<file path="config.mk">
export PLATFORM = ihp-sg13g2
export DESIGN_NAME = mem_port_arbiter
export DESIGN_NICKNAME = d
export VERILOG_FILES = /design/src/rtl/mem_port_arbiter.sv
export SDC_FILE = /design/constraint.sdc
export NUM_CORES = 1
export LEC_CHECK = 0
export ABC_AREA = 1
export BUFFER_PORTS_ARGS = -buffer_cell sg13g2_buf_4
export CAP_MARGIN = 30
export CORE_UTILIZATION = 45
export DETAILED_ROUTE_END_ITERATION = 7
export PLACE_DENSITY = 0.73
export SYNTH_ARGS = -nofsm -noshare
export SYNTH_HDL_FRONTEND = slang
export SYNTH_SLANG_ARGS = --single-unit
export TNS_END_PERCENT = 50
</file>
<file path="constraint.sdc">
create_clock -name clk -period 1.6 [get_ports clk]
set_clock_uncertainty 0.1 [all_clocks]
set_input_delay 0.32 -clock clk [delete_from_list [all_inputs] [get_ports clk]]
set_output_delay 0.32 -clock clk [all_outputs]
set_load 0.005 [all_outputs]
</file>
<file path="src/rtl/mem_port_arbiter.sv">
// Two-into-one arbiter: instruction-fetch and data ports onto one memory bus with waitrequest.
// Data wins conflicts; a data streak limit forces a pending fetch through.
module mem_port_arbiter #(
   parameter int MAX_DATA_STREAK = 4
) (
   input  logic        clk,
   input  logic        reset,
   input  logic        instr_req,
   input  logic [31:0] instr_address,
   output logic        instr_ack,
   output logic [31:0] instr_readdata,
   input  logic        data_req,
   input  logic        data_write,
   input  logic [31:0] data_address,
   input  logic [31:0] data_writedata,
   input  logic [3:0]  data_byteenable,
   output logic        data_ack,
   output logic [31:0] data_readdata,
   output logic [31:0] bus_address,
   output logic        bus_read,
   output logic        bus_write,
   output logic [31:0] bus_writedata,
   output logic [3:0]  bus_byteenable,
   input  logic        bus_waitrequest,
   input  logic [31:0] bus_readdata,
   output logic        misaligned,
   output logic [1:0]  dbg_state,
   output logic [3:0]  dbg_streak
);

   // Handshake: a port holds req until its one-cycle ack; the req seen during the ack cycle is ignored.
   typedef enum logic [1:0] {
      ST_IDLE      = 2'd0,
      ST_BUS_INSTR = 2'd1,
      ST_BUS_DATA  = 2'd2
   } state_t;

   localparam logic [3:0] STREAK_MAX = 4'(MAX_DATA_STREAK);

   state_t      r_state;
   logic [31:0] r_bus_address;
   logic        r_bus_read;
   logic        r_bus_write;
   logic [31:0] r_bus_writedata;
   logic [3:0]  r_bus_byteenable;
   logic        r_instr_ack;
   logic        r_data_ack;
   logic [31:0] r_instr_readdata;
   logic [31:0] r_data_readdata;
   logic        r_misaligned;
   logic [3:0]  r_streak;

   logic w_instr_elig;
   logic w_data_elig;
   logic w_streak_max;
   logic w_grant_instr;
   logic w_grant_data;
   logic [1:0] w_unused_data_lo;

   assign w_unused_data_lo = data_address[1:0];
   assign w_instr_elig  = instr_req & ~r_instr_ack;
   assign w_data_elig   = data_req & ~r_data_ack;
   assign w_streak_max  = (r_streak == STREAK_MAX);
   assign w_grant_instr = w_instr_elig & (~w_data_elig | w_streak_max);
   assign w_grant_data  = w_data_elig & ~w_grant_instr;

   always_ff @(posedge clk or negedge reset) begin
      if (!reset) begin
         r_state          <= ST_IDLE;
         r_bus_address    <= 32'd0;
         r_bus_read       <= 1'b0;
         r_bus_write      <= 1'b0;
         r_bus_writedata  <= 32'd0;
         r_bus_byteenable <= 4'd0;
         r_instr_ack      <= 1'b0;
         r_data_ack       <= 1'b0;
         r_instr_readdata <= 32'd0;
         r_data_readdata  <= 32'd0;
         r_misaligned     <= 1'b0;
         r_streak         <= 4'd0;
      end else begin
         r_instr_ack <= 1'b0;
         r_data_ack  <= 1'b0;
         case (r_state)
            ST_IDLE: begin
               if (w_grant_instr) begin
                  r_state          <= ST_BUS_INSTR;
                  r_bus_address    <= {instr_address[31:2], 2'b00};
                  r_bus_byteenable <= 4'hF;
                  r_bus_read       <= 1'b1;
                  r_streak         <= 4'd0;
                  if (instr_address[1:0] != 2'b00) r_misaligned <= 1'b1;
               end else if (w_grant_data) begin
                  r_state          <= ST_BUS_DATA;
                  r_bus_address    <= {data_address[31:2], 2'b00};
                  r_bus_writedata  <= data_writedata;
                  r_bus_byteenable <= data_byteenable;
                  r_bus_read       <= ~data_write;
                  r_bus_write      <= data_write;
                  // Only data wins that keep a fetch waiting count toward the limit.
                  if (instr_req) begin
                     if (!w_streak_max) r_streak <= r_streak + 4'd1;
                  end else begin
                     r_streak <= 4'd0;
                  end
               end
            end
            ST_BUS_INSTR: begin
               if (!bus_waitrequest) begin
                  r_bus_read       <= 1'b0;
                  r_instr_readdata <= bus_readdata;
                  r_instr_ack      <= 1'b1;
                  r_state          <= ST_IDLE;
               end
            end
            ST_BUS_DATA: begin
               if (!bus_waitrequest) begin
                  if (r_bus_read) r_data_readdata <= bus_readdata;
                  r_bus_read  <= 1'b0;
                  r_bus_write <= 1'b0;
                  r_data_ack  <= 1'b1;
                  r_state     <= ST_IDLE;
               end
            end
            default: begin
               r_bus_read  <= 1'b0;
               r_bus_write <= 1'b0;
               r_state     <= ST_IDLE;
            end
         endcase
      end
   end

   assign bus_address    = r_bus_address;
   assign bus_read       = r_bus_read;
   assign bus_write      = r_bus_write;
   assign bus_writedata  = r_bus_writedata;
   assign bus_byteenable = r_bus_byteenable;
   assign instr_ack      = r_instr_ack;
   assign data_ack       = r_data_ack;
   assign instr_readdata = r_instr_readdata;
   assign data_readdata  = r_data_readdata;
   assign misaligned     = r_misaligned;
   assign dbg_state      = r_state;
   assign dbg_streak     = r_streak;

endmodule

</file>
<file path="ihp-sg13g2_excerpts/config.mk">
# From ihp-sg13g2/config.mk (excerpt)
# The design's config.mk overrides what is set with ?=.
export DONT_USE_CELLS += \
sg13g2_lgcp_1 \
sg13g2_sighold \
sg13g2_slgcp_1 \
sg13g2_dfrbp_2
export CORE_MARGIN ?= 17.5
export PLACE_DENSITY ?= 0.65
export MIN_ROUTING_LAYER    ?= Metal2
export MAX_ROUTING_LAYER    ?= Metal5
</file>
<file path="ihp-sg13g2_excerpts/tech.lef">
# From ihp-sg13g2/lef/sg13g2_tech.lef (excerpt)
LAYER Metal2
  TYPE ROUTING ;
  DIRECTION VERTICAL ;
  PITCH 0.48 ;
  WIDTH 0.20 ;
END Metal2
LAYER Metal3
  TYPE ROUTING ;
  DIRECTION HORIZONTAL ;
  PITCH 0.42 ;
  WIDTH 0.20 ;
END Metal3
LAYER Metal4
  TYPE ROUTING ;
  DIRECTION VERTICAL ;
  PITCH 0.48 ;
  WIDTH 0.20 ;
END Metal4
LAYER Metal5
  TYPE ROUTING ;
  DIRECTION HORIZONTAL ;
  PITCH 0.42 ;
  WIDTH 0.20 ;
END Metal5
# From ihp-sg13g2/lef/sg13g2_stdcell.lef (excerpt)
SITE CoreSite
  CLASS CORE ;
  SIZE 0.48 BY 3.78 ;
END CoreSite
</file>
<file path="ihp-sg13g2_excerpts/setRC.tcl">
# From ihp-sg13g2/setRC.tcl (excerpt)
# kohm/um and pF/um, for estimates until the routed wires are extracted.
set_layer_rc -layer Metal2 -resistance 2.53519E-03 -capacitance 1.69121E-04
set_layer_rc -layer Metal3 -resistance 1.54329E-03 -capacitance 1.82832E-04
set_layer_rc -layer Metal4 -resistance 6.31424E-04 -capacitance 1.66454E-04
set_layer_rc -layer Metal5 -resistance 6.84051E-04 -capacitance 8.57431E-05
set_wire_rc -signal -resistance 2.07259E-03 -capacitance 1.73072E-04
set_wire_rc -clock -resistance 2.48603E-03 -capacitance 1.44812E-04
</file>
<file path="ihp-sg13g2_excerpts/cells.lib">
/* An excerpt, not the whole library; the values are those that the flow read. Cells: for some kinds
   of gate, the type with the most total area after synthesis of run 1. Some cells of the worst
   setup path after synthesis of run 1 are included. Delay tables are given for some arcs of that
   path, cut to the rows and columns near its slews and loads. Everything else is left out. */
/* ihp-sg13g2/lib/sg13g2_stdcell_typ_1p20V_25C.lib */
library (sg13g2_stdcell_typ_1p20V_25C) {
  delay_model : table_lookup;
  capacitive_load_unit (1,pf);
  leakage_power_unit : "1pW";
  time_unit : "1ns";
  voltage_unit : "1V";
  nom_temperature : 25;
  nom_voltage : 1.2;
  operating_conditions (sg13g2_stdcell_typ_1p20V_25C) {
    process : 1;
    temperature : 25;
    voltage : 1.2;
  }
  lu_table_template (TIMING_DELAY_7x7ds1) {
    variable_1 : input_net_transition;
    variable_2 : total_output_net_capacitance;
  }
  cell (sg13g2_buf_16) {
    area : 45.36;
    pin (X) {
      direction : "output";
      function : "A";
      timing () {
        related_pin : "A";
        timing_sense : positive_unate;
        timing_type : combinational;
        cell_fall (TIMING_DELAY_7x7ds1) {
          index_1 ("0.0186, 0.0966, 0.174");
          index_2 ("0.001, 0.3744, 0.624");
          values ( \
            "0.0631229, 0.12956, 0.165312", \
            "0.100157, 0.167888, 0.203552", \
            "0.124746, 0.194519, 0.230303" \
          );
        }
      }
    }
    pin (A) {
      direction : "input";
      capacitance : 0.0170499;
      rise_capacitance : 0.0173358;
      fall_capacitance : 0.016764;
    }
  }
  cell (sg13g2_buf_4) {
    area : 14.5152;
    pin (X) {
      direction : "output";
      function : "A";
      timing () {
        related_pin : "A";
        timing_sense : positive_unate;
        timing_type : combinational;
        cell_fall (TIMING_DELAY_7x7ds1) {
          index_1 ("0.0186, 0.0966");
          index_2 ("0.001, 0.0936, 0.156");
          values ( \
            "0.0624446, 0.126646, 0.162059", \
            "0.0998451, 0.165055, 0.200625" \
          );
        }
      }
    }
    pin (A) {
      direction : "input";
      capacitance : 0.00370215;
      rise_capacitance : 0.0038592;
      fall_capacitance : 0.00354511;
    }
  }
  cell (sg13g2_dfrbpq_1) {
    area : 48.9888;
    cell_leakage_power : 510.516;
    pin (Q) {
      direction : "output";
      function : "IQ";
    }
    pin (CLK) {
      direction : "input";
      capacitance : 0.00276968;
      rise_capacitance : 0.00296935;
      fall_capacitance : 0.00253673;
    }
    pin (D) {
      direction : "input";
      capacitance : 0.00141962;
      rise_capacitance : 0.00140953;
      fall_capacitance : 0.00142972;
    }
    pin (RESET_B) {
      direction : "input";
      capacitance : 0.00508666;
      rise_capacitance : 0.00509659;
      fall_capacitance : 0.00507838;
    }
    ff (IQ,IQN) {
      clear : "RESET_B'";
      clocked_on : "CLK";
      next_state : "D";
    }
  }
  cell (sg13g2_inv_1) {
    area : 5.4432;
    cell_leakage_power : 63.0032;
    pin (Y) {
      direction : "output";
      function : "!(A)";
    }
    pin (A) {
      direction : "input";
      capacitance : 0.00286745;
      rise_capacitance : 0.0029192;
      fall_capacitance : 0.00281571;
    }
  }
  cell (sg13g2_inv_2) {
    area : 7.2576;
    pin (Y) {
      direction : "output";
      function : "!(A)";
      timing () {
        related_pin : "A";
        timing_sense : negative_unate;
        timing_type : combinational;
        cell_rise (TIMING_DELAY_7x7ds1) {
          index_1 ("0.0186, 0.0966, 0.174");
          index_2 ("0.001, 0.0468");
          values ( \
            "0.0178818, 0.0843021", \
            "0.0336635, 0.126716", \
            "0.0413265, 0.160105" \
          );
        }
      }
    }
    pin (A) {
      direction : "input";
      capacitance : 0.00567488;
      rise_capacitance : 0.0057764;
      fall_capacitance : 0.00557335;
    }
  }
  cell (sg13g2_nand2_1) {
    area : 7.2576;
    cell_leakage_power : 81.2456;
    pin (Y) {
      direction : "output";
      function : "!(A*B)";
    }
    pin (A) {
      direction : "input";
      capacitance : 0.00288593;
      rise_capacitance : 0.00292764;
      fall_capacitance : 0.00284422;
    }
    pin (B) {
      direction : "input";
      capacitance : 0.00297812;
      rise_capacitance : 0.00309603;
      fall_capacitance : 0.0028602;
    }
  }
  cell (sg13g2_nand2_2) {
    area : 10.8864;
    pin (Y) {
      direction : "output";
      function : "!(A*B)";
      timing () {
        related_pin : "A";
        timing_sense : negative_unate;
        timing_type : combinational;
        cell_rise (TIMING_DELAY_7x7ds1) {
          index_1 ("0.0186, 0.0966");
          index_2 ("0.001, 0.0468");
          values ( \
            "0.0204448, 0.0866931", \
            "0.0389719, 0.129352" \
          );
        }
      }
      timing () {
        related_pin : "B";
        timing_sense : negative_unate;
        timing_type : combinational;
        cell_fall (TIMING_DELAY_7x7ds1) {
          index_1 ("0.0186, 0.0966, 0.174");
          index_2 ("0.001, 0.0468");
          values ( \
            "0.0335398, 0.133185", \
            "0.0573555, 0.170153", \
            "0.0707263, 0.201703" \
          );
        }
      }
    }
    pin (A) {
      direction : "input";
      capacitance : 0.00559162;
      rise_capacitance : 0.00568422;
      fall_capacitance : 0.00549903;
    }
    pin (B) {
      direction : "input";
      capacitance : 0.00571313;
      rise_capacitance : 0.00595231;
      fall_capacitance : 0.00547395;
    }
  }
  cell (sg13g2_nand3_1) {
    area : 9.072;
    pin (Y) {
      direction : "output";
      function : "!(A*B*C)";
      timing () {
        related_pin : "A";
        timing_sense : negative_unate;
        timing_type : combinational;
        cell_fall (TIMING_DELAY_7x7ds1) {
          index_1 ("0.0186, 0.0966, 0.174");
          index_2 ("0.001, 0.0234");
          values ( \
            "0.0439296, 0.180243", \
            "0.0694206, 0.217081", \
            "0.0856332, 0.252329" \
          );
        }
      }
    }
    pin (A) {
      direction : "input";
      capacitance : 0.00287977;
      rise_capacitance : 0.00291574;
      fall_capacitance : 0.0028438;
    }
    pin (B) {
      direction : "input";
      capacitance : 0.00300949;
      rise_capacitance : 0.00311491;
      fall_capacitance : 0.00290407;
    }
    pin (C) {
      direction : "input";
      capacitance : 0.00297917;
      rise_capacitance : 0.00310025;
      fall_capacitance : 0.00285809;
    }
  }
  cell (sg13g2_o21ai_1) {
    area : 9.072;
    cell_leakage_power : 126.64;
    pin (Y) {
      direction : "output";
      function : "!((A1+A2)*B1)";
      timing () {
        related_pin : "A2";
        timing_sense : negative_unate;
        timing_type : combinational;
        cell_rise (TIMING_DELAY_7x7ds1) {
          index_1 ("0.0186, 0.0966, 0.174");
          index_2 ("0.001, 0.0234, 0.039");
          values ( \
            "0.0584838, 0.216364, 0.323736", \
            "0.0878974, 0.251992, 0.359716", \
            "0.108542, 0.286795, 0.394957" \
          );
        }
      }
    }
    pin (A1) {
      direction : "input";
      capacitance : 0.00337155;
      rise_capacitance : 0.00346418;
      fall_capacitance : 0.00327892;
    }
    pin (A2) {
      direction : "input";
      capacitance : 0.0033406;
      rise_capacitance : 0.00352754;
      fall_capacitance : 0.00315366;
    }
    pin (B1) {
      direction : "input";
      capacitance : 0.00320963;
      rise_capacitance : 0.00329962;
      fall_capacitance : 0.00311964;
    }
  }
}
</file>
; Word level (Yosys, flattened, before mapping)
; Index checks and enable logic that the tools add are counted.
[word_totals]
regBits = 143
latch_bits = 0
mem_bits_rw = 0
mem_bits_ro = 0
in_bits = 138
output_inout_bits = 143
word_cells = 68
mem_count = 0
[classes]
add_sub_neg = 1
multipliers = 0
div_mod_pow = 0
n_lt_le_gt_ge = 0
n_eq_ne = 9
n_shift = 0
muxes = 22
n_bitwise = 12
n_reduce_logical = 12
[ops]
columns = op, n
row1 = $mux 32, 2
row2 = $mux 4, 6
row3 = $reduce_and 3->1, 4
row4 = $mux 1, 8
row5 = $ne 2x2->1 const B, 4
row6 = $not 1->1, 7
row7 = $mux 2, 3
row8 = $reduce_and 2->1, 3
row9 = $add 4x1->4 const B, 1
row10 = $and 1x1->1, 4
row11 = $eq 4x3->1 const B, 1
row12 = $pmux 2 s2, 1
row13 = $reduce_and 4->1, 1
row14 = $reduce_bool 2->1, 2
row15 = $ne 3x2->1 const B, 1
row16 = $ne 3x3->1 const B, 1
row17 = $pmux 1 s3, 1
row18 = $eq 2x1->1 const B, 1
row19 = $eq 2x2->1 const B, 1
row20 = $logic_not 2->1, 1
row21 = $pmux 1 s2, 1
row22 = $reduce_or 2->1, 1
row23 = $or 1x1->1, 1

; Longest topological paths before layout
; Gate-level depths: netlist of run 1.
[depth]
ltp_word = 10
ltp_mapped = 11
depth_no_buf = 9

; Worst setup path before layout of run 1
; Ideal clock, no wire load.
[synth_timing]
path_kind = input to register
start = in data_req
end = reg r_bus_writedata[10], in the netlist bus_writedata[10]
setup_ps = 126
t_arrival_ps = 916
required_ps = 1374
slack_ps = 458
cell_stages = 9
n_path_buf = 3
path_cell_list = nand2b_1 > inv_2 > nand2_2 > nand2_2 > nand3_1 > buf_4 > buf_16 > buf_16 > o21ai_1
[synth_via]
elab_chain_len = 7
[synth_rtl]
columns = item, line
row1 = from (decl), 12  ; input logic data_req,
row2 = $and 1x1->1 (*), 62  ; assign w_data_elig = data_req & ~r_data_ack;
row3 = $not 1->1, 64  ; assign w_grant_instr = w_instr_elig & (~w_data_elig | w_streak_max);
row4 = $or 1x1->1, 64
row5 = $and 1x1->1, 64
row6 = $not 1->1, 65  ; assign w_grant_data = w_data_elig & ~w_grant_instr;
row7 = $and 1x1->1, 65
row8 = $reduce_and 3->1 (no line) (*), --
row9 = to (signal assigned), 96  ; r_bus_writedata <= data_writedata;
row10 = to (decl), 44  ; logic [31:0] r_bus_writedata;
; Mark *: on every way between the ends. The rest lies on a longest branch, timed or not.
; A chain may end at the register's enable or synchronous reset.

; Final worst setup path of run 1
[layout_timing]
start = in bus_waitrequest
end = reg r_instr_readdata[2], in the netlist instr_readdata[2]
[layout_via]
elab_chain_len = 2
[layout_rtl]
columns = item, line
row1 = from (decl), 24  ; input logic bus_waitrequest,
row2 = $not 1->1 (no line), --
row3 = $reduce_and 2->1 (no line), --
row4 = to (signal assigned), 111  ; r_instr_readdata <= bus_readdata;
row5 = to (decl), 48  ; logic [31:0] r_instr_readdata;
; Every way passes these cells.

; Use of the excerpt's cells after synthesis of run 1
[synth_cells_by_type]
columns = cell_type, n, area_um2
row1 = dfrbpq_1, 141, 6907.4
row2 = nand2_1, 107, 776.6
row3 = o21ai_1, 69, 626.0
row4 = inv_1, 108, 587.9
row5 = buf_16, 4, 181.4
row6 = buf_4, 12, 174.2
row7 = nand2_2, 5, 54.4
row8 = nand3_1, 4, 36.3
row9 = inv_2, 3, 21.8
row10 = types not in the excerpt (16), 179, 1724.2
row11 = total, 632, 11090.1

; Slew, load and delay along the worst setup path after synthesis of run 1
; Ideal clock, no wire load.
[synth_launch]
path_kind = input to register
port_arrival_ns = 0.3200
[synth_arcs]
columns = cell_type, pins, edge_in_out, input_transition_ns, fanout, load_cap_pF, cell_delay_ns, t_out_ns
row1 = nand2b_1, B to Y, rise to fall, 0.0000, 2, 0.0085, 0.0629, 0.3829
row2 = inv_2, A to Y, fall to rise, 0.0633, 2, 0.0091, 0.0413, 0.4242
row3 = nand2_2, B to Y, rise to fall, 0.0340, 2, 0.0085, 0.0551, 0.4793
row4 = nand2_2, A to Y, fall to rise, 0.0446, 2, 0.0068, 0.0360, 0.5153
row5 = nand3_1, A to Y, rise to fall, 0.0300, 1, 0.0036, 0.0634, 0.5786
row6 = buf_4, A to X, fall to fall, 0.0592, 4, 0.0420, 0.1106, 0.6892
row7 = buf_16, A to X, fall to fall, 0.0472, 10, 0.0729, 0.0896, 0.7788
row8 = buf_16, A to X, fall to fall, 0.0303, 10, 0.0315, 0.0741, 0.8530
row9 = o21ai_1, A2 to Y, fall to rise, 0.0223, 1, 0.0014, 0.0628, 0.9157
[synth_capture]
t_arrival_ns = 0.9157
required_ns = 1.3740
slack_ns = 0.4582

==> flow_summary.json, run 1 <==
{
  "outcome": "finished, violations left",
  "violations": "max-fanout violations",
  "power.switching_mw": 3.830,
  "taps": 0,
  "multi_input_area_sq_mm": 0.002910,
  "grt-ovfl-total": 0,
  "clk_pin_slew_ns": 0.03,
  "final_max_slew_viol_count": 0,
  "fin_crit_sh_pct": 91.82,
  "max_cap_viol_count": 0,
  "required_ns": 1.73,
  "io_pins": 281,
  "endpoint_kind": "register",
  "wl_um": 28830,
  "final_common_cell": "buf_4",
  "clock_latency_ns": 0.37,
  "cts_buffers": 49,
  "reg2reg_to": "bus_address[24]",
  "yosysSeqAreaShare_pct": 62.28,
  "p_leak_nw": 606.4,
  "min-delay-start": "instr_address[15]",
  "cts_sinks": 141,
  "final_cell_mix": "279 x buf_4, 141 x dfrbpq_1, 121 x inv_1",
  "placed_cell_area_sq_mm": 0.01522,
  "syn_area_sq_mm": 0.01109,
  "core_area_sq_mm": 0.02425,
  "start_kind": "input port",
  "power_frac_clock_pct": 26.1,
  "p_comb_share_pct": 26.7,
  "avgSynthCellArea_sq_um": 17.55,
  "post_drt_wl_per_cell_um": 27.30,
  "synth_top_cell_area_share_pct": 62.28,
  "drt_iter0_drc": 292,
  "wl_metal4_um": 804,
  "reg2reg_from": "dbg_streak[0]",
  "layout-drive-gt1-share_pct": 34.09,
  "cts_tree": "built",
  "fin_nets": 1183,
  "grt_pass1_vias": 5960,
  "fp-row-count": 41,
  "syn2layout_area_growth_pct": 56.24,
  "period_minus_slack_ns": 1.469,
  "fillCellCount": 1085,
  "track_usage_pct": 10.06,
  "synth_cell_types": 25,
  "whs_path_depth": 3,
  "synth_warnings": 1,
  "power_density_mw_per_mm2": 943.5,
  "grt_antenna_before_repair": 0,
  "wl_metal3_um": 13290,
  "fp.dieW_um": 192.0,
  "rrSetupSlack_ns": 0.16,
  "drc": 0,
  "hp-class": "in2reg",
  "setup_viol": 0,
  "maxSlewHeadroom_pct": 90.39,
  "synth_largest_area_cell": "dfrbpq_1",
  "die_y_um": 192.0,
  "rsz0062_at_grt": "no",
  "crit_slowest_cell": "dlygate4sd3_1",
  "vias": 5669,
  "tightest_slew_ns": 0.2410,
  "clock.fmax_mhz": 680.7,
  "gp_congestion": 0.5837,
  "max_stage_delay_ns": 0.38,
  "path_class": "in2reg",
  "switching_share_pct": 23.42,
  "grt_max_degree": 17,
  "crit_top_cell": "nor2_1",
  "hold_viol": 0,
  "die_area_sq_mm": 0.03686,
  "reg2reg_depth": 9,
  "start_util_pct": 45.74,
  "via_per_inst": 5.368,
  "wl_metal2_um": 14730,
  "grt_pass1_wl_um": 41700,
  "path_max_fanout": 8,
  "vdd_drop_max_mv": 25.44,
  "ctsRootBufferMaster": "buf_8",
  "hold_end": "bus_address[15]",
  "final_antenna_net_count": 0,
  "syn_inst": 632,
  "io_buffers": 276,
  "max-clock-path-buffers": 3,
  "antenna_cells": 0,
  "drv_fanout": 1,
  "p_seq_share_pct": 47.3,
  "ff_latch_area_sq_mm": 0.006907,
  "synthTopCellsByArea": "dfrbpq_1 62%, nand2_1 7.0%, o21ai_1 5.6%",
  "ys_ff_latch": 141,
  "power.internal_mw": 12.52,
  "hpwl_um": 22960,
  "worstPathArrival_ns": 1.60,
  "dr.pass1.iters": 5,
  "totalNegativeSetupSlack_ns": 0,
  "path_cells": "dlygate4sd3_1 -> buf_4 -> nor2_1 -> inv_1 -> nor2_1 -> buf_1 -> buf_1 -> nor2_1 -> a21oi_1",
  "cts.htree.levels": 5,
  "final_cell_area_sq_mm": 0.01733
}
Yosys cell counts:
| library cell | n |
|---|---|
| nand2_1 | 107 |
| dfrbpq_1 | 141 |
| inv_1 | 108 |
| nor2_2 | 3 |
| buf_16 | 4 |
| nand2_2 | 5 |
| nand4_1 | 4 |
| nor2_1 | 42 |
| tielo | 1 |
| buf_2 | 14 |
| a21o_1 | 1 |
| inv_4 | 1 |
| nor2b_1 | 1 |
| inv_2 | 3 |
| a22oi_1 | 34 |
| buf_1 | 3 |
| nand2b_1 | 3 |
| buf_8 | 6 |
| xnor2_1 | 1 |
| o21ai_1 | 69 |
| xor2_1 | 1 |
| buf_4 | 12 |
| nand3_1 | 4 |
| a21oi_1 | 63 |
| nor3_2 | 1 |
power groups by stage:
stage	sequential [mW]	clock, mW	combinational, mW
3_3_place_gp	7.69	0	4.17
3_5_place_dp	7.74	0	4.33
5_1_grt	7.85	4.48	4.79
2_1_floorplan	7.57	0	1.67
4_1_cts	7.73	4.30	4.34
6_report	7.73	4.26	4.36
cell families (layout without fill, tap and decap cells):
logic type | after synthesis | in the layout | synth area share, %
xor+xnor | 2 | 2 | 0.2618
buf+inv | 151 | 574 | 11.42
simple gates | 170 | 170 | 11.73
other cells | 1 | 2 | 0.06544
flops | 141 | 141 | 62.28
compound gates | 167 | 167 | 14.24
layout make-up:
| cell class | count | share of cell area (%) |
|---|---|---|
| repair buffers | 400 | 30.59 |
| clock buffers | 49 | 8.680 |
| tie cells | 2 | 0.08376 |
| multi-input cells | 339 | 16.79 |
| clock inverters | 13 | 0.4083 |
| flip-flops and latches | 141 | 39.86 |
| inverters | 112 | 3.581 |
stage by stage:
step | worst slack, ns | utilization (%) | cells | power, mW | hold WS (ns)
final | 0.1309 | 71.46 | 1056 | 16.35 | 0.02831
after global routing | 0.01456 | 71.46 | 1056 | 17.13 | 0.002185
after CTS | 0.1303 | 69.33 | 1023 | 16.37 | 0.007275
after detailed placement | 0.04331 | 62.76 | 960 | 12.06 | 0.1838
after global placement | 0.09791 | 62.76 | 960 | 11.86 | 0.1797
after floorplan | 0.4582 | - | 633 | 9.248 | 0.1709
layer usage:
layer	part of all wire [%]	track usage [%]	vias up
Metal1	-	-	2959
Metal2	51	23.81	2570
Metal3	46	16.86	134
Metal4	2.8	0.2424	6
Metal5	0.038	0	-
how the worst max path moves through the flow:
stage                         start                 to  slack [ns]  cells past startpoint
floorplan                  data_req  bus_writedata[10]        0.46                      9
global placement           data_req    bus_address[30]         0.1                     10
detailed placement         data_req    bus_address[30]        0.04                     10
CTS                   dbg_streak[0]    bus_address[30]        0.13                      9
global route        bus_waitrequest  instr_readdata[2]        0.01                      9
finish              bus_waitrequest  instr_readdata[2]        0.13                      9
state kept, by name (all words and copies together), names as in the netlist:
register / cells
bus_write: 1
bus_address: 30
instr_ack: 1
data_ack: 1
bus_writedata: 32
bus_byteenable: 4
instr_readdata: 32
data_readdata: 32
dbg_state: 2
misaligned: 1
bus_read: 1
dbg_streak: 4
worst max-delay path, delay by kind of cell:
family,cells,cell delay (ns)
and+or+nand+nor,3,0.26
AOI/OAI and AO/OA,1,0.09
buffers and inverters,5,0.93
timing repair:
item | in CTS | in global routing
resized for setup | 0 | 1
setup buffers | 0 | 3
endpoints found under the setup margin | 0 | 3
hold buffers | 1 | 30
hold endpoints to repair | 1 | 30
Power figures use the tool's default switching activity.
==> run 2, diff against run 1 <==
--- a/config.mk
+++ b/config.mk
@@ -8,9 +8,10 @@
 export ABC_AREA = 1
 export BUFFER_PORTS_ARGS = -buffer_cell sg13g2_buf_4
 export CAP_MARGIN = 30
+export CORE_ASPECT_RATIO = 0.5
 export CORE_UTILIZATION = 45
 export DETAILED_ROUTE_END_ITERATION = 7
-export PLACE_DENSITY = 0.73
+export PLACE_DENSITY = 0.76
 export SYNTH_ARGS = -nofsm -noshare
 export SYNTH_HDL_FRONTEND = slang
 export SYNTH_SLANG_ARGS = --single-unit
==> run 2 against run 1 <==
  * The flow still finishes with violations (max-fanout violations)
  * Fmax grew 2.9%
  * Combinational power shrank 2%
  * Clock power about the same
  * Global-route usage increased by 0.11 points
  * Core utilization down 0.22 points
  * Largest cell class unchanged
  * Largest power group unchanged
==> flow_summary.json, run 2 (synthesis results as in run 1) <==
{
  "hp-class": "in2reg",
  "clk_pin_slew_ns": 0.03,
  "io_pins": 281,
  "grt_pass1_vias": 5754,
  "power.internal_mw": 12.40,
  "grt_max_degree": 17,
  "path_depth": 11,
  "whs_path_depth": 3,
  "p_seq_share_pct": 47.4,
  "cts_sinks": 141,
  "grt_pass1_wl_um": 43740,
  "fp.dieW_um": 257.0,
  "io_buffers": 276,
  "vdd_drop_max_mv": 13.64,
  "switching_share_pct": 23.46,
  "layout-drive-gt1-share_pct": 34.12,
  "clock_latency_ns": 0.36,
  "wl_um": 29030,
  "wl_metal3_um": 10300,
  "grt-ovfl-total": 0,
  "tightest_slew_ns": 0.2441,
  "violations": "max-fanout violations",
  "p_leak_nw": 586.3,
  "max_stage_delay_ns": 0.22,
  "track_usage_pct": 10.16,
  "fp-row-count": 28,
  "syn2layout_area_growth_pct": 50.74,
  "power_density_mw_per_mm2": 968.9,
  "gp_congestion": 0.5289,
  "die_y_um": 146.0,
  "start_kind": "register",
  "via_per_inst": 5.599,
  "wl_metal2_um": 17720,
  "crit_family": "buffers and inverters",
  "final_cell_mix": "277 x buf_4, 141 x dfrbpq_1, 121 x inv_1",
  "path_max_fanout": 8,
  "dp.cells": 957,
  "power.switching_mw": 3.800,
  "die_area_sq_mm": 0.03753,
  "antenna_cells": 0,
  "drt_iter0_drc": 325,
  "period_minus_slack_ns": 1.427,
  "fin_crit_sh_pct": 89.20,
  "path_class": "reg2reg",
  "taps": 0,
  "final_cell_area_sq_mm": 0.01672,
  "drc": 0,
  "clock.fmax_mhz": 700.7,
  "worstPathArrival_ns": 1.56,
  "placed_cell_area_sq_mm": 0.01513,
  "outcome": "finished, violations left",
  "power_frac_clock_pct": 26.3,
  "grt_antenna_before_repair": 0,
  "crit_slowest_cell": "dfrbpq_1",
  "fin_nets": 1147,
  "cts_buffers": 49,
  "max_cap_viol_count": 0,
  "endpoint_kind": "register",
  "final_common_cell": "buf_4",
  "start_util_pct": 47.26,
  "reg2reg_depth": 11,
  "core_area_sq_mm": 0.02347,
  "cts_tree": "built",
  "vias": 5711,
  "hpwl_um": 23700,
  "final_max_slew_viol_count": 0,
  "max-clock-path-buffers": 3,
  "cts.htree.levels": 5,
  "stdcell_count": 1020,
  "setup_viol": 0,
  "maxSlewHeadroom_pct": 90.26,
  "ctsRootBufferMaster": "buf_8",
  "p_comb_share_pct": 26.3,
  "path_cells": "inv_2 -> nor2_2 -> nand2_2 -> nand2_2 -> nand2_2 -> nand3_1 -> buf_1 -> buf_1 -> buf_1 -> nand2_1 -> o21ai_1",
  "hold_viol": 0,
  "totalNegativeSetupSlack_ns": 0,
  "dr.pass1.iters": 5,
  "wl_metal4_um": 1009,
  "required_ns": 1.73,
  "drv_fanout": 1,
  "rsz0062_at_grt": "no",
  "crit_buf_inv": 4,
  "post_drt_wl_per_cell_um": 28.46,
  "final_antenna_net_count": 0
}
[run 2: path summary, 6_finish.rpt]
check	to	start	slack [ns]
worst min-delay path	bus_address[21]	instr_address[21]	0.03
max in group asynchronous	instr_readdata[28]	reset	0.81
worst min register to register	misaligned	misaligned	0.19
worst max register to register	bus_writedata[13]	dbg_streak[2]	0.17
min in group asynchronous	data_readdata[9]	reset	0.17
worst max-delay path	bus_writedata[13]	dbg_streak[2]	0.17
[run 2: layout make-up]
class	count	area [sq um]
Clock buffer	49	1504
Clock inverter	13	70.76
Fill cell	1045	6751
Inverter	112	620.5
Multi-Input combinational cell	339	2910
Sequential cell	141	6907
Tie cell	2	14.52
Timing Repair Buffer	364	4692
[run 2: through the flow]
step / setup WS [ns] / utilization (%) / hold WS (ns) / power (mW)
floorplan: 0.4582 / - / 0.1709 / 9.248
global placement: 0.1721 / 64.42 / 0.1759 / 11.81
detailed placement: 0.07856 / 64.46 / 0.1791 / 11.99
CTS: 0.1743 / 71.24 / 0.01026 / 16.31
global route: 0.04182 / 71.24 / 0.005514 / 16.98
finish: 0.1729 / 71.24 / 0.02940 / 16.20
[run 2: worst register-to-register path, stage delays in order, from the launching register on]
cell      delay (ns)
dfrbpq_1        0.22
inv_2           0.06
nor2_2          0.05
nand2_2         0.11
nand2_2         0.07
nand2_2         0.05
nand3_1         0.08
buf_1           0.16
buf_1           0.11
buf_1           0.15
nand2_1         0.09
o21ai_1         0.05
[run 2: power groups by stage]
stage	Combinational [mW]	Sequential [mW]	Clock (mW)
2_1_floorplan	1.67	7.57	0
3_3_place_gp	4.15	7.65	0
3_5_place_dp	4.30	7.69	0
4_1_cts	4.33	7.68	4.30
5_1_grt	4.68	7.80	4.49
6_report	4.26	7.67	4.26
[run 2: per-layer routing]
layer   part of all wire, %  global-route usage (%)
Metal2                   61                   28.96
Metal3                   35                   13.15
Metal4                  3.5                  0.2659
Metal5                    0                       0
[run 2: timing repair]
action	in CTS	in global routing
endpoints found under the hold margin	1	0
hold buffers	1	0
resized for setup	0	0
setup buffers	0	0
==> run 3, diff against run 2 <==
--- a/config.mk
+++ b/config.mk
@@ -12,6 +12,7 @@
 export CORE_UTILIZATION = 45
 export DETAILED_ROUTE_END_ITERATION = 7
 export PLACE_DENSITY = 0.76
+export SETUP_SLACK_MARGIN = 0.5
 export SYNTH_ARGS = -nofsm -noshare
 export SYNTH_HDL_FRONTEND = slang
 export SYNTH_SLANG_ARGS = --single-unit
==> run 3 against run 2 <==
  * The run still ends with max-fanout violations unresolved
  * Core utilization grew 8.4 points
  * Cell count grew 4.2%
  * Worst setup slack gained 0.17 ns
  * Sequential power grew 0.8%
  * First-iteration DRC count grew 62%
  * Sequential share of layout area shrank 4.3 points
  * Critical path depth shrank 1
  * Global-route usage grew 0.090 points
  * Largest power group unchanged
==> flow_summary.json, run 3 (synthesis results as in run 1) <==
{
  "outcome": "finished, violations left",
  "violations": "max-fanout violations",
  "path_max_fanout": 8,
  "drc": 0,
  "path_class": "reg2reg",
  "rsz0062_at_grt": "yes",
  "power_density_mw_per_mm2": 954.4,
  "crit_slowest_cell": "dfrbpq_2",
  "core_area_sq_mm": 0.02347,
  "hold_buffers": 0,
  "hold_viol": 0,
  "reg2reg_depth": 10,
  "clock.fmax_mhz": 792.3,
  "drt_iter0_drc": 527,
  "endpoint_kind": "register",
  "io_pins": 281,
  "crit_buf_inv": 3,
  "final_max_slew_viol_count": 0,
  "clk_pin_slew_ns": 0.03,
  "dr.max_layer_used": "Metal5",
  "final_antenna_net_count": 0,
  "ff_latch_area_sq_mm": 0.006922,
  "required_ns": 1.72,
  "switching_share_pct": 24.54,
  "p_leak_nw": 536.9,
  "io_buffers": 276,
  "layout-drive-gt1-share_pct": 44.78,
  "grt_antenna_before_repair": 0,
  "stdcell_count": 1063,
  "grt-ovfl-total": 0,
  "power_mw": 17.83,
  "via_per_inst": 5.909,
  "power.switching_mw": 4.375,
  "rrSetupSlack_ns": 0.34,
  "fp-row-count": 28,
  "fillCellCount": 803,
  "wl_metal4_um": 2264,
  "wl_metal3_um": 11430,
  "setup_viol": 0,
  "fin_crit_sh_pct": 78.88,
  "wl_um": 33850,
  "final_common_cell": "buf_4",
  "multi_input_area_sq_mm": 0.003155,
  "max_stage_delay_ns": 0.21,
  "cts_sinks": 141,
  "die_area_sq_mm": 0.03753,
  "totalNegativeSetupSlack_ns": 0,
  "track_usage_pct": 10.25,
  "final_cell_mix": "279 x buf_4, 133 x dfrbpq_1, 119 x inv_1",
  "post_drt_wl_per_cell_um": 31.85,
  "crit_family": "simple AND/OR/NAND/NOR gates",
  "clock_latency_ns": 0.37,
  "die_y_um": 146.0,
  "grt_pass1_wl_um": 44090,
  "antenna_cells": 0,
  "hpwl_um": 22820,
  "gp_congestion": 0.5257,
  "grt_max_degree": 17,
  "grt_pass1_vias": 5984,
  "reg2reg_from": "dbg_streak[0]",
  "drv_fanout": 1,
  "path_cells": "nor2_2 -> nand2_2 -> nand2_2 -> nand2_2 -> nand3_1 -> buf_4 -> buf_16 -> buf_16 -> nand2_1 -> o21ai_1",
  "p_comb_share_pct": 32.3,
  "maxSlewHeadroom_pct": 89.58,
  "cts.htree.levels": 5,
  "min-delay-start": "instr_address[13]",
  "cts_tree": "built",
  "power_frac_clock_pct": 24.3,
  "period_minus_slack_ns": 1.262,
  "holdWs_ns": 0.02188,
  "max-clock-path-buffers": 3,
  "ctsRootBufferMaster": "buf_8",
  "start_util_pct": 47.26,
  "dp.cells": 959,
  "crit_top_cell": "nand2_2",
  "fp.dieW_um": 257.0,
  "reg2reg_to": "bus_writedata[0]",
  "cts_buffers": 49,
  "taps": 0,
  "fin_nets": 1190,
  "vdd_drop_max_mv": 25.41,
  "worstPathArrival_ns": 1.39,
  "vias": 6281,
  "power.internal_mw": 13.45,
  "syn2layout_area_growth_pct": 68.43,
  "max_cap_viol_count": 0,
  "tightest_slew_ns": 0.2613,
  "dr.pass1.iters": 4,
  "whs_path_depth": 3,
  "wl_metal2_um": 20120,
  "start_kind": "register",
  "p_seq_share_pct": 43.4,
  "hold_end": "bus_address[13]",
  "hp-class": "in2reg"
}
[run 3: cell type report]
| type | instances | share of cell area, % |
|---|---|---|
| Inverter | 112 | 3.487 |
| Tie cell | 2 | 0.07770 |
| Multi-Input combinational cell | 339 | 16.89 |
| Timing Repair Buffer | 407 | 34.06 |
| Clock inverter | 13 | 0.3788 |
| Clock buffer | 49 | 8.052 |
| Sequential cell | 141 | 37.05 |
[run 3: through the flow]
stage	instance area [sq um]	utilization [%]	setup slack, ns
final	18680	79.59	0.3379
after global routing	18680	79.59	0.2673
after CTS	17250	73.49	0.4405
after detailed placement	15220	64.83	0.1441
after global placement	15220	64.83	0.1814
after floorplan	11100	-	0.4582
[run 3: worst max path at each step]
stage | from | to | slack [ns] | cells past startpoint
after floorplan | data_req | bus_writedata[10] | 0.46 | 9
after global placement | instr_req | bus_address[26] | 0.18 | 9
after detailed placement | data_req | bus_address[18] | 0.14 | 9
after CTS | data_ack | bus_address[18] | 0.44 | 9
after global routing | dbg_streak[0] | bus_writedata[4] | 0.27 | 10
final | dbg_streak[0] | bus_writedata[0] | 0.34 | 10
[run 3: power groups by stage]
stage                     registers (mW)  clock network (mW)  logic, mW
after floorplan                     7.57                   0       1.67
after global placement              7.65                   0       4.20
after detailed placement            7.68                   0       4.30
after CTS                           7.68                4.30       4.66
after global routing                7.86                4.53       6.18
final                               7.73                4.34       5.76
[run 3: worst reg2reg max path: stages, from the launching register on]
cell and delay, ns:
dfrbpq_2 0.21, nor2_2 0.10, nand2_2 0.08, nand2_2 0.06, nand2_2 0.07, nand3_1 0.05, buf_4 0.13, buf_16 0.10
buf_16 0.08, nand2_1 0.07, o21ai_1 0.07
[run 3: per-layer routing]
| metal | global-route usage [%] | vias to the layer above |
|---|---|---|
| Metal1 | - | 2985 |
| Metal4 | 0.2196 | 5 |
| Metal2 | 29.15 | 3025 |
| Metal3 | 13.35 | 266 |
| Metal5 | 0 | - |
[run 3: what timing repair did]
| action | CTS | global route |
|---|---|---|
| setup buffers | 14 | 28 |
| gates resized for setup | 70 | 146 |
| setup endpoints to repair | 142 | 248 |
| pin swaps | 9 | 36 |
